--- src/rtl/pixel_clip_fifo.sv ---
// Screen-clipping pixel FIFO between a line/shape drawer and a VGA adapter.
// Show-ahead output, sticky drop flag, and a done pulse once the drawer has finished and the FIFO is empty.
module pixel_clip_fifo #(
    parameter int DEPTH    = 8,
    parameter int SCREEN_W = 160,
    parameter int SCREEN_H = 120
) (
    input  logic                       clk,
    input  logic                       rst,
    input  logic [7:0]                 in_x,
    input  logic [6:0]                 in_y,
    input  logic [2:0]                 in_colour,
    input  logic                       in_plot,
    input  logic                       in_done,
    output logic                       in_ready,
    output logic [7:0]                 vga_x,
    output logic [6:0]                 vga_y,
    output logic [2:0]                 vga_colour,
    output logic                       vga_plot,
    input  logic                       vga_ready,
    output logic                       done,
    output logic                       overflow,
    output logic [$clog2(DEPTH+1)-1:0] count
);

    localparam int AW = $clog2(DEPTH);
    localparam int CW = $clog2(DEPTH + 1);
    localparam int EW = 18;
    localparam logic [CW-1:0] FULL_CNT = CW'(DEPTH);
    localparam logic [8:0]    X_LIM    = 9'(SCREEN_W);
    localparam logic [7:0]    Y_LIM    = 8'(SCREEN_H);

    typedef enum logic [1:0] {
        ST_IDLE,
        ST_DRAIN,
        ST_FINISH
    } state_t;

    logic [AW-1:0] r_wr_ptr;
    logic [AW-1:0] r_rd_ptr;
    logic [CW-1:0] r_count;
    logic          r_overflow;
    logic          r_done;
    state_t        r_state;

    logic          w_in_ready;
    logic          w_in_bounds;
    logic          w_push;
    logic          w_pop;
    logic          w_not_empty;
    logic [EW-1:0] w_entry [DEPTH];
    logic [EW-1:0] w_head;

    // Readiness depends on registered occupancy only, so a full FIFO refuses
    // a pixel even in a cycle where the adapter is popping.
    assign w_in_ready  = (r_count < FULL_CNT);
    assign w_in_bounds = ({1'b0, in_x} < X_LIM) && ({1'b0, in_y} < Y_LIM);
    assign w_push      = in_plot && w_in_ready && w_in_bounds;
    assign w_not_empty = (r_count != '0);
    assign w_pop       = w_not_empty && vga_ready;

    genvar gi;
    generate
        for (gi = 0; gi < DEPTH; gi++) begin : g_entry
            logic [7:0] r_x;
            logic [6:0] r_y;
            logic [2:0] r_colour;

            always_ff @(posedge clk or posedge rst) begin
                if (rst) begin
                    r_x      <= '0;
                    r_y      <= '0;
                    r_colour <= '0;
                end else if (w_push && (r_wr_ptr == AW'(gi))) begin
                    r_x      <= in_x;
                    r_y      <= in_y;
                    r_colour <= in_colour;
                end
            end

            assign w_entry[gi] = {r_x, r_y, r_colour};
        end
    endgenerate

    assign w_head = w_entry[r_rd_ptr];

    always_ff @(posedge clk or posedge rst) begin
        if (rst) begin
            r_wr_ptr   <= '0;
            r_rd_ptr   <= '0;
            r_count    <= '0;
            r_overflow <= 1'b0;
        end else begin
            if (w_push) begin
                r_wr_ptr <= r_wr_ptr + 1'b1;
            end
            if (w_pop) begin
                r_rd_ptr <= r_rd_ptr + 1'b1;
            end
            case ({w_push, w_pop})
                2'b10:   r_count <= r_count + 1'b1;
                2'b01:   r_count <= r_count - 1'b1;
                default: r_count <= r_count;
            endcase
            if (in_plot && !w_in_ready) begin
                r_overflow <= 1'b1;
            end
        end
    end

    // A push in the cycle the FIFO reads empty keeps us draining, so a pixel
    // accepted alongside in_done is always delivered before the done pulse.
    always_ff @(posedge clk or posedge rst) begin
        if (rst) begin
            r_state <= ST_IDLE;
            r_done  <= 1'b0;
        end else begin
            case (r_state)
                ST_IDLE: begin
                    r_done <= 1'b0;
                    if (in_done) begin
                        r_state <= ST_DRAIN;
                    end
                end
                ST_DRAIN: begin
                    if (!w_not_empty && !w_push) begin
                        r_state <= ST_FINISH;
                        r_done  <= 1'b1;
                    end else begin
                        r_done  <= 1'b0;
                    end
                end
                ST_FINISH: begin
                    r_state <= ST_IDLE;
                    r_done  <= 1'b0;
                end
                default: begin
                    r_state <= ST_IDLE;
                    r_done  <= 1'b0;
                end
            endcase
        end
    end

    assign in_ready   = w_in_ready;
    assign vga_plot   = w_not_empty;
    assign vga_x      = w_head[17:10];
    assign vga_y      = w_head[9:3];
    assign vga_colour = w_head[2:0];
    assign done       = r_done;
    assign overflow   = r_overflow;
    assign count      = r_count;

endmodule
--- config.mk ---
export PLATFORM = ihp-sg13g2
export DESIGN_NAME = pixel_clip_fifo
export DESIGN_NICKNAME = d
export VERILOG_FILES = /design/src/rtl/pixel_clip_fifo.sv
export SDC_FILE = /design/constraint.sdc
export NUM_CORES = 1
export LEC_CHECK = 0
export BUFFER_PORTS_ARGS = -buffer_cell sg13g2_buf_2
export CAP_MARGIN = 0
export CORE_ASPECT_RATIO = 0.9
export CORE_MARGIN = 20
export CORE_UTILIZATION = 60
export DETAILED_ROUTE_END_ITERATION = 8
export GPL_TIMING_DRIVEN = 0
export MAX_ROUTING_LAYER = Metal4
export PLACE_DENSITY_LB_ADDON = 0.08
export SYNTH_ARGS = -nofsm -noshare
export SYNTH_HDL_FRONTEND = slang
export SYNTH_SLANG_ARGS = --single-unit
--- constraint.sdc ---
create_clock -name clk -period 3.45 [get_ports clk]
set_clock_uncertainty 0.05 [all_clocks]
set_input_delay 0.1725 -clock clk [delete_from_list [all_inputs] [get_ports clk]]
set_output_delay 0.1725 -clock clk [all_outputs]
set_load 0.01 [all_outputs]
==> results by group, run 1 <==
Run status
  • Status: complete, but fails checks
  • Failing checks: max-fanout violations

Detailed routing
  • Post-route ant nets: 0
  • Drc violations: 0
  • Post-DR vias/cell: 7.04
  • Pre-antenna DRT Iters: 4
  • Post-DR wirelength/cell: 39.4 um
  • Drt initial violations: 202
  • DRT Wirelength: 24,600 um
  • Vias: 4,393

Synthesis
  • Yosys warnings: 1
  • Yosys top cell by area: dfrbpq_1
  • Post-synth top cells: mux2_1, dfrbpq_1, mux4_1, buf_1, buf_2
  • Post-Syn Instances: 472
  • Mean Syn Cell Area: 28.5 um2
  • Cell variety after synth: 29
  • Predominant post-synthesis flop cell: dfrbpq_1
  • Share of the yosys chip area belonging to registers: 57.5%
  • #FFs+latches synth: 158
  • Top cell type's share of synthesized area: 57.5%
  • Top post-synthesis cells by area: dfrbpq_1, mux2_1, mux4_1, buf_16, buf_1
  • Dominant cell by count in the synthesized netlist: mux2_1
  • Cell Area, Synth: 13,500 um2
  • Synthesized Nets: 495

STA
  • Setup TNS: 0 ns
  • Fmax: 374 MHz
  • Rel. slew slack: 78.3%
  • Final setup vio count: 0
  • Worst slew pin tran: 0.545 ns
  • RSZ-0062 raised after global routing: false
  • Final Hold Fails: 0
  • Crit share post-route: 77.5%
  • Max-fanout violation count: 1
  • Max-slew violations: 0
  • Min Clock Period, post-route: 2.67 ns
  • Hold WS: 0.0397 ns

Floorplanning
  • Initial core utilization: 62.8%
  • Number of tapcells: 0
  • Die width: 198 um
  • I/O Pins: 49
  • Die ar.: 36,000 um2
  • FP Rows: 36
  • Core box area: 21,400 um2
  • Die Height: 182 um

Final layout
  • Total Nets Final: 647
  • Fin util: 73.9%
  • Area delta synth->final: 17.7%
  • Share of cells above drive strength 1: 17.9%
  • Fill cell count: 795
  • Ant diodes: 0

Min path
  • WHS Path Cells: 2
  • Hold Crit Start: in_y[2]
  • Hold Crit Class: in2reg
  • Hold endpoint: g_entry[3].r_y[2]$_DFFE_PP0P_

Global routing
  • GR Util All Layers: 12.9%
  • Number of global-route vias before repair: 4,925
  • First-pass GRT wire length: 37,500 um
  • Antenna violations before repair: 0
  • Largest net degree at the start of global routing: 17
  • Grt ovf: 0

Setup path
  • CP cell instances: buf_1, buf_2, buf_1, buf_4, buf_1, mux4_1, mux2_1, buf_2
  • Critical path's largest stage delay: 0.44 ns
  • Critical path data required time: 3.23 ns
  • Kind of cell adding the most delay to the critical path: buffers and inverters
  • Most used cell, CP: buf_1
  • Crit path buffers/inverters: 6
  • R2R Setup Slk: 1.31 ns
  • Worst R2R Start: count[3]$_DFFE_PP0P_
  • Reg-to-Reg End: g_entry[3].r_x[7]$_DFFE_PP0P_
  • Crit Path Class: reg2out
  • Critical path peak fanout: 8
  • Reg2reg path depth: 11
  • Critical path arrival: 2.45 ns
  • Slowest-stage cell, CP: buf_1
  • Critical Path Sink Type: output pin
  • Worst Setup Start Kind: register

Pwr
  • Power Density: 487 nW/um2
  • Power, Total: 7710 uW
  • Leak pwr: 0.497 uW
  • Max rail drop VDD: 6.16 mV

CTS
  • Post-CTS sizing: 0
  • Clock tree sinks: 158
  • CTS H-Tree Depth: 5
  • Clock slew at reported path FFs: 0.03 ns
  • Post-CTS Hold Fix Bufs: 9
  • CTS tree: done
  • Setup bufs post-CTS: 0
  • CTS Buf Count: 49
  • Clock latency on the worst-skew pair: 0.37 ns
  • Clock buffer depth: 3
  • Clock Tree Root: buf_8

Placement
  • Placer congestion estimate: 0.617
  • PortBufs: 29
  • Post-DP HPWL: 17,900 um

Run
  • MaxCap Viol Count: 0
==> per-layer routing <==
| metal | track usage [%] | vias to the layer above | wire (um) |
|---|---|---|---|
| Metal1 | - | 2212 | - |
| Metal2 | 21.8 | 2145 | 12800 |
| Metal3 | 16.0 | 36 | 11600 |
| Metal4 | 0 | 0 | 257 |
| Metal5 | - | - | 0 |
==> cell families after synthesis <==
logic type | share of synthesized area [%]
compound gates | 0.849
xor+xnor | 0.647
buf+inv | 6.00
flops | 57.5
mux | 32.0
simple gates | 2.95
==> through the flow <==
stage	cells	cell area, um2	setup slack [ns]
final	624	15800	0.777
after global routing	624	15800	0.681
after CTS	624	15800	0.774
after detailed placement	564	14200	0.952
after global placement	501	13700	-0.558
after floorplan	472	13500	0.330
==> how the worst max path moves through the flow <==
stage | slack, ns | from | cells after the start | to
finish | 0.78 | r_rd_ptr[0]$_DFFE_PP0P_ | 8 | vga_colour[0]
global route | 0.68 | r_rd_ptr[0]$_DFFE_PP0P_ | 8 | vga_x[1]
CTS | 0.77 | r_rd_ptr[0]$_DFFE_PP0P_ | 8 | vga_colour[0]
detailed placement | 0.95 | in_y[6] | 12 | g_entry[2].r_x[2]$_DFFE_PP0P_
global placement | -0.56 | rst | 2 | g_entry[4].r_y[0]$_DFFE_PP0P_
floorplan | 0.33 | rst | 1 | count[0]$_DFFE_PP0P_
==> power breakdown <==
group	switching (uW)	internal (uW)
sequential	265	3530
clock	611	1380
combinational	723	1200
total	1600	6110
==> final cells by class <==
cell class | instances | area [um2] | area share, %
Sequential cell | 158 | 7740 | 48.9
Multi-Input combinational cell | 253 | 4910 | 31.0
Clock buffer | 49 | 1500 | 9.50
Timing Repair Buffer | 101 | 867 | 5.48
Buffer | 55 | 775 | 4.89
Inverter | 6 | 32.7 | 0.206
Clock inverter | 2 | 10.9 | 0.0687
==> registers in the layout, summed over array words and instances (netlist names) <==
register / count
r_rd_ptr: 3
g_entry.r_colour: 24
done: 1
r_wr_ptr: 3
g_entry.r_x: 64
g_entry.r_y: 56
overflow: 1
count: 4
r_state: 2
==> cells in the final DEF, fill, tap and decap left out, drive strengths merged <==
| cell | count |
|---|---|
| dlygate4sd3 | 9 |
| xnor2 | 5 |
| nand2b | 3 |
| nand3 | 3 |
| nor3 | 3 |
| xor2 | 1 |
| mux4 | 36 |
| nor2 | 4 |
| dfrbpq | 158 |
| mux2 | 162 |
| nor2b | 2 |
| a21oi | 4 |
| inv | 8 |
| nand4 | 4 |
| and2 | 1 |
| and3 | 3 |
| o21ai | 4 |
| or4 | 3 |
| nor4 | 6 |
| nand2 | 5 |
| a221oi | 2 |
| and4 | 1 |
| a21o | 1 |
| buf | 196 |
(Power assumes the default switching activity.)
==> inputs of run 2 (changes only) <==
--- a/config.mk
+++ b/config.mk
@@ -5,6 +5,7 @@
 export SDC_FILE = /design/constraint.sdc
 export NUM_CORES = 1
 export LEC_CHECK = 0
+export ABC_AREA = 1
 export BUFFER_PORTS_ARGS = -buffer_cell sg13g2_buf_2
 export CAP_MARGIN = 0
 export CORE_ASPECT_RATIO = 0.9
==> constraint.sdc (replaced) <==
create_clock -name clk -period 2.75 [get_ports clk]
set_clock_uncertainty 0.05 [all_clocks]
set_input_delay 0.1375 -clock clk [delete_from_list [all_inputs] [get_ports clk]]
set_output_delay 0.1375 -clock clk [all_outputs]
set_load 0.01 [all_outputs]
==> run 2 against run 1 <==
Flip-flop and latch count stayed put. Worst setup slack got worse by 0.53 ns. The run still ends with max-fanout violations unresolved. Utilization grew 0.80 points. Cell area up 1.4%. Non-clock buffer count increased by 24. Die area increased by 0.24%. Register-to-register slack worse by 0.56 ns. Clock power rose by 26%. Critical path depth up 1. Largest cell class unchanged. Sequential share of layout area is 0.67 points lower. Synthesized cell count is 60% higher.
==> results by group, run 2 <==
Run status
  • Status: complete, but fails checks
  • Failing checks: max-fanout violations

STA
  • Rel. slew slack: 83.6%
  • RSZ-0062 raised after global routing: false
  • Final Hold Fails: 0
  • Final setup vio count: 0
  • Setup TNS: 0 ns
  • Worst slew pin tran: 0.411 ns
  • Min Clock Period, post-route: 2.50 ns
  • Max-fanout violation count: 1
  • Crit share post-route: 90.9%
  • Max-slew violations: 0
  • Fmax: 400 MHz

Synthesis
  • Cell Area, Synth: 13,500 um2
  • Synthesized Nets: 780
  • Cell variety after synth: 27
  • #FFs+latches synth: 158
  • Predominant post-synthesis flop cell: dfrbpq_1
  • Post-synth top cells: o21ai_1, nand2_1, dfrbpq_1, inv_1, a21oi_1
  • Share of the yosys chip area belonging to registers: 57.3%
  • Post-Syn Instances: 757
  • Dominant cell by count in the synthesized netlist: o21ai_1
  • Yosys top cell by area: dfrbpq_1
  • Top post-synthesis cells by area: dfrbpq_1, o21ai_1, nand2_1, a221oi_1, mux2_1
  • Yosys warnings: 1
  • Top cell type's share of synthesized area: 57.3%
  • Mean Syn Cell Area: 17.8 um2

Setup path
  • Critical path arrival: 2.31 ns
  • Worst Setup Start Kind: register
  • Critical Path Sink Type: output pin
  • Critical path peak fanout: 8
  • Critical path data required time: 2.56 ns
  • Crit Path Class: reg2out

Final layout
  • Max reg flops: 64
  • Fin util: 74.7%
  • Fill cell count: 922
  • Total Nets Final: 959
  • Largest registers: g_entry.r_x (64), g_entry.r_y (56), g_entry.r_colour (24)
  • Share of cells above drive strength 1: 16.7%
  • Ant diodes: 0
  • Most frequent cells in the layout: o21ai_1, nand2_1, dfrbpq_1
  • Reg with most FFs: g_entry.r_x
  • Most common cell after layout, fill and taps aside: o21ai_1
  • Area delta synth->final: 19.0%

CTS
  • CTS H-Tree Depth: 5
  • CTS Buf Count: 49
  • Clock latency on the worst-skew pair: 0.37 ns
  • Clock tree sinks: 158
  • Clock slew at reported path FFs: 0.02 ns
  • Clock buffer depth: 3
  • CTS tree: done
  • Clock Tree Root: buf_8
  • Setup bufs post-CTS: 0
  • Post-CTS sizing: 0

Floorplanning
  • I/O Pins: 49
  • Die width: 198 um
  • Number of tapcells: 0
  • FP Rows: 36
  • Core box area: 21,500 um2
  • Initial core utilization: 62.8%
  • Die Height: 182 um
  • Die ar.: 36,100 um2

Detailed routing
  • Post-DR wirelength/cell: 36.5 um
  • Drt initial violations: 547
  • DRT Wirelength: 34,200 um
  • Post-route ant nets: 0
  • Pre-antenna DRT Iters: 5
  • Metal4 routed WL: 2880 um
  • Post-DR vias/cell: 7.05
  • Drc violations: 0
  • Metal3 WL: 15,700 um
  • Vias: 6,599
  • WL Metal2: 15,600 um

Global routing
  • GR Util All Layers: 17.7%
  • Number of global-route vias before repair: 6,610
  • First-pass GRT wire length: 51,100 um
  • Antenna violations before repair: 0
  • Grt ovf: 0
  • Largest net degree at the start of global routing: 17

Placement
  • PortBufs: 48
  • Post-DP HPWL: 25,000 um
  • Placer congestion estimate: 0.594

Min path
  • Hold Crit Class: in2reg

Pwr
  • Power Density: 619 nW/um2
  • Leak pwr: 0.466 uW
  • Max rail drop VDD: 5.69 mV

Run
  • MaxCap Viol Count: 0
==> run 2: cell types whose count changed after synthesis, sizes merged, moves of 26 or more <==
cell   delta
nand2   +165
mux4     -36
o21ai   +159
mux2    -144
a21oi    +26
inv      +43
==> run 2: path summary, 6_finish.rpt <==
path	startpoint	to	slack, ns	cells past startpoint
max in group asynchronous	rst	g_entry[2].r_colour[0]$_DFFE_PP0P_	1.73	6
worst max-delay path	r_rd_ptr[1]$_DFFE_PP0P_	vga_y[5]	0.25	9
worst max register to register	count[3]$_DFFE_PP0P_	g_entry[2].r_x[7]$_DFFE_PP0P_	0.75	12
min in group asynchronous	rst	g_entry[3].r_y[1]$_DFFE_PP0P_	0.31	4
worst min register to register	g_entry[3].r_x[0]$_DFFE_PP0P_	g_entry[3].r_x[0]$_DFFE_PP0P_	0.24	2
worst min-delay path	in_colour[1]	g_entry[6].r_colour[1]$_DFFE_PP0P_	0.03	3
==> run 2: timing repair <==
item                                   in CTS  in global routing
hold buffers                                3                  0
setup endpoints to repair                   0                  0
endpoints found under the hold margin       5                  0
==> run 2: worst max-delay path: stages, from the launching register on <==
cell,delay [ns]
dfrbpq_1,0.20
inv_2,0.07
buf_1,0.25
buf_2,0.20
buf_1,0.28
buf_1,0.21
buf_1,0.29
nand3_1,0.16
a21oi_1,0.15
buf_2,0.12
==> run 2: area by class of cell <==
cell class / instances / area, um2 / share of cell area, %
Clock buffer: 49 / 1500 / 9.37
Sequential cell: 158 / 7740 / 48.2
Buffer: 52 / 846 / 5.26
Multi-Input combinational cell: 498 / 4630 / 28.9
Inverter: 49 / 281 / 1.75
Clock inverter: 2 / 10.9 / 0.0678
Timing Repair Buffer: 128 / 1040 / 6.50
==> run 2: cells by family (layout without fill, tap and decap cells) <==
kind of cell,count (synthesis),in the layout,synth area share (%)
DFF,158,158,57.3
AOI/OAI and AO/OA,245,245,18.0
buffers and inverters,101,280,8.33
muxes,18,18,2.42
and+or+nand+nor,230,230,13.3
xor gates and xnor gates,5,5,0.538
==> run 2: power breakdown <==
group	internal [uW]	switching, uW
Sequential	4490	365
Clock	1730	783
Combinational	1020	1560
Total	7230	2710
==> run 2: metrics by stage <==
stage	hold slack, ns	total power [uW]	std cells	instance area [um2]	setup WS [ns]
finish	0.0303	9940	936	16100	0.251
CTS	0.00247	9890	936	16100	0.281
detailed placement	0.230	7360	882	14500	0.646
global route	0.0158	10300	936	16100	0.142
global placement	0.220	7150	805	13900	0.430
floorplan	0.197	6320	757	13500	0.984
==> run 2: layer usage <==
layer	vias up	track usage [%]	share of wire, %
Metal5	-	-	0
Metal4	0	1.12	8.4
Metal3	366	20.9	46
Metal2	3154	30.3	46
Metal1	3079	-	-
==> inputs of run 3 (changes only) <==
--- a/config.mk
+++ b/config.mk
@@ -10,7 +10,7 @@
 export CAP_MARGIN = 0
 export CORE_ASPECT_RATIO = 0.9
 export CORE_MARGIN = 20
-export CORE_UTILIZATION = 60
+export CORE_UTILIZATION = 64
 export DETAILED_ROUTE_END_ITERATION = 8
 export GPL_TIMING_DRIVEN = 0
 export MAX_ROUTING_LAYER = Metal4
==> constraint.sdc (replaced) <==
create_clock -name clk -period 3 [get_ports clk]
set_clock_uncertainty 0.05 [all_clocks]
set_input_delay 0.15 -clock clk [delete_from_list [all_inputs] [get_ports clk]]
set_output_delay 0.15 -clock clk [all_outputs]
set_load 0.01 [all_outputs]
==> run 3 against run 2 <==
Flip-flop and latch count unchanged. Via count up 2.5%. Largest power group unchanged. Clock power down 8.4%. Worst setup slack better by 0.21 ns. The flow still finishes with violations (max-fanout violations). Final cell count up 0.43%.
==> results by group, run 3 (synthesized netlist as in run 2, its figures left out) <==
Final layout
  • Storage cell area: 7740 um2
  • Most frequent cells in the layout: o21ai_1, nand2_1, dfrbpq_1
  • Largest registers: g_entry.r_x (64), g_entry.r_y (56), g_entry.r_colour (24)
  • Ant diodes: 0
  • Reg with most FFs: g_entry.r_x
  • Area delta synth->final: 19.2%
  • Fill cell count: 822
  • Post-Layout Cell Count: 940
  • Total Nets Final: 963
  • Most common cell after layout, fill and taps aside: o21ai_1
  • Share of cells above drive strength 1: 16.6%
  • Max reg flops: 64
  • Area of the multi-input gates: 4630 um2

Floorplanning
  • I/O Pins: 49
  • FP Rows: 35
  • Initial core utilization: 66.8%
  • Die width: 193 um
  • Number of tapcells: 0
  • Die ar.: 34,300 um2
  • Die Height: 178 um
  • Core box area: 20,200 um2

Min path
  • Hold Crit Start: in_colour[2]
  • Hold endpoint: g_entry[0].r_colour[2]$_DFFE_PP0P_
  • WHS Path Cells: 3
  • Hold Crit Class: in2reg

Placement
  • Placer congestion estimate: 0.597
  • Post-DP HPWL: 25,000 um
  • DP Cell Count: 886
  • PortBufs: 48

STA
  • RSZ-0062 raised after global routing: false
  • Worst slew pin tran: 0.389 ns
  • Final Hold Fails: 0
  • Setup TNS: 0 ns
  • Max-fanout violation count: 1
  • Fmax: 394 MHz
  • Crit share post-route: 84.7%
  • Final setup vio count: 0
  • Max-slew violations: 0
  • Rel. slew slack: 84.5%
  • Min Clock Period, post-route: 2.54 ns

Run status
  • Failing checks: max-fanout violations
  • Status: complete, but fails checks

CTS
  • CTS tree: done
  • Clock tree sinks: 158
  • Clock latency on the worst-skew pair: 0.36 ns
  • CTS Buf Count: 49
  • Clock buffer depth: 3
  • Setup bufs post-CTS: 0
  • Clock Tree Root: buf_8
  • Clock slew at reported path FFs: 0.03 ns
  • CTS H-Tree Depth: 5

Setup path
  • R2R Setup Slk: 0.98 ns
  • Critical path arrival: 2.34 ns
  • Reg2reg path depth: 12
  • Worst Setup Start Kind: register
  • Reg-to-Reg End: g_entry[0].r_y[2]$_DFFE_PP0P_
  • Crit Path Class: reg2out
  • Critical path peak fanout: 8
  • Critical path data required time: 2.80 ns
  • Critical Path Sink Type: output pin
  • Worst R2R Start: count[3]$_DFFE_PP0P_

Global routing
  • Grt ovf: 0
  • Largest net degree at the start of global routing: 17
  • Number of global-route vias before repair: 6,554
  • First-pass GRT wire length: 51,500 um
  • Antenna violations before repair: 0
  • GR Util All Layers: 18.9%

Detailed routing
  • Drt initial violations: 603
  • DRT Wirelength: 34,700 um
  • Post-DR vias/cell: 7.19
  • Post-route ant nets: 0
  • Vias: 6,762
  • Drc violations: 0
  • Post-DR wirelength/cell: 36.9 um
  • Pre-antenna DRT Iters: 4

Pwr
  • Leak pwr: 0.380 uW
  • Max rail drop VDD: 5.90 mV
  • Power Density: 569 nW/um2

Run
  • MaxCap Viol Count: 0
==> run 3: layout make-up <==
type / instances / share of cell area, %
Clock inverter: 2 / 0.0677
Timing Repair Buffer: 132 / 6.67
Clock buffer: 49 / 9.35
Buffer: 52 / 5.26
Inverter: 49 / 1.75
Sequential cell: 158 / 48.1
Multi-Input combinational cell: 498 / 28.8
==> run 3: how the worst max path moves through the flow <==
stage                             from                                 end  cells after the start  slack, ns
2_1_floorplan                      rst                count[0]$_DFFE_PP0P_                      1       1.22
3_3_place_gp                       rst       g_entry[6].r_x[0]$_DFFE_PP0P_                      2       0.71
3_5_place_dp                   in_y[4]  g_entry[0].r_colour[1]$_DFFE_PP0P_                     15       0.90
4_1_cts        r_rd_ptr[1]$_DFFE_PP0P_                       vga_colour[0]                      9       0.51
5_1_grt        r_rd_ptr[1]$_DFFE_PP0P_                       vga_colour[0]                      9       0.38
6_report       r_rd_ptr[1]$_DFFE_PP0P_                       vga_colour[0]                      9       0.46
==> run 3: repair_timing <==
item	4_1_cts	5_1_grt
endpoints found under the hold margin	4	0
hold buffers	3	0
gates resized for setup	0	0
==> run 3: routing by layer <==
layer   part of all wire (%)  routed length, um  global-route usage (%)
Metal5                     0                  0                       -
Metal2                    46              15800                    33.2
Metal3                    45              15400                    21.7
Metal4                   9.9               3440                   0.928
==> run 3: power breakdown <==
group          internal, uW  total [uW]  switching (uW)
Clock                  1580        2300             722
Sequential             4110        4450             332
Combinational           932        2410            1480
Total                  6630        9160            2530
==> run 3: worst max-delay path: stages (launching register included) <==
cell and delay (ns):
dfrbpq_1 0.22, inv_2 0.08, buf_1 0.24, buf_2 0.17, buf_1 0.29, buf_1 0.24
buf_1 0.30, a22oi_1 0.15, a22oi_1 0.15, buf_2 0.12
==> run 3: per-stage QoR <==
step                      util (%)  power, uW  instance area (um2)  hold WS (ns)  worst slack (ns)
after CTS                     79.7       9080                16100        0.0192             0.514
final                         79.7       9160                16100        0.0355             0.459
after floorplan                  -       5790                13500         0.210              1.22
after global routing          79.7       9490                16100        0.0334             0.381
after global placement        69.0       6540                13900         0.221             0.709
after detailed placement      71.9       6750                14500         0.227             0.896
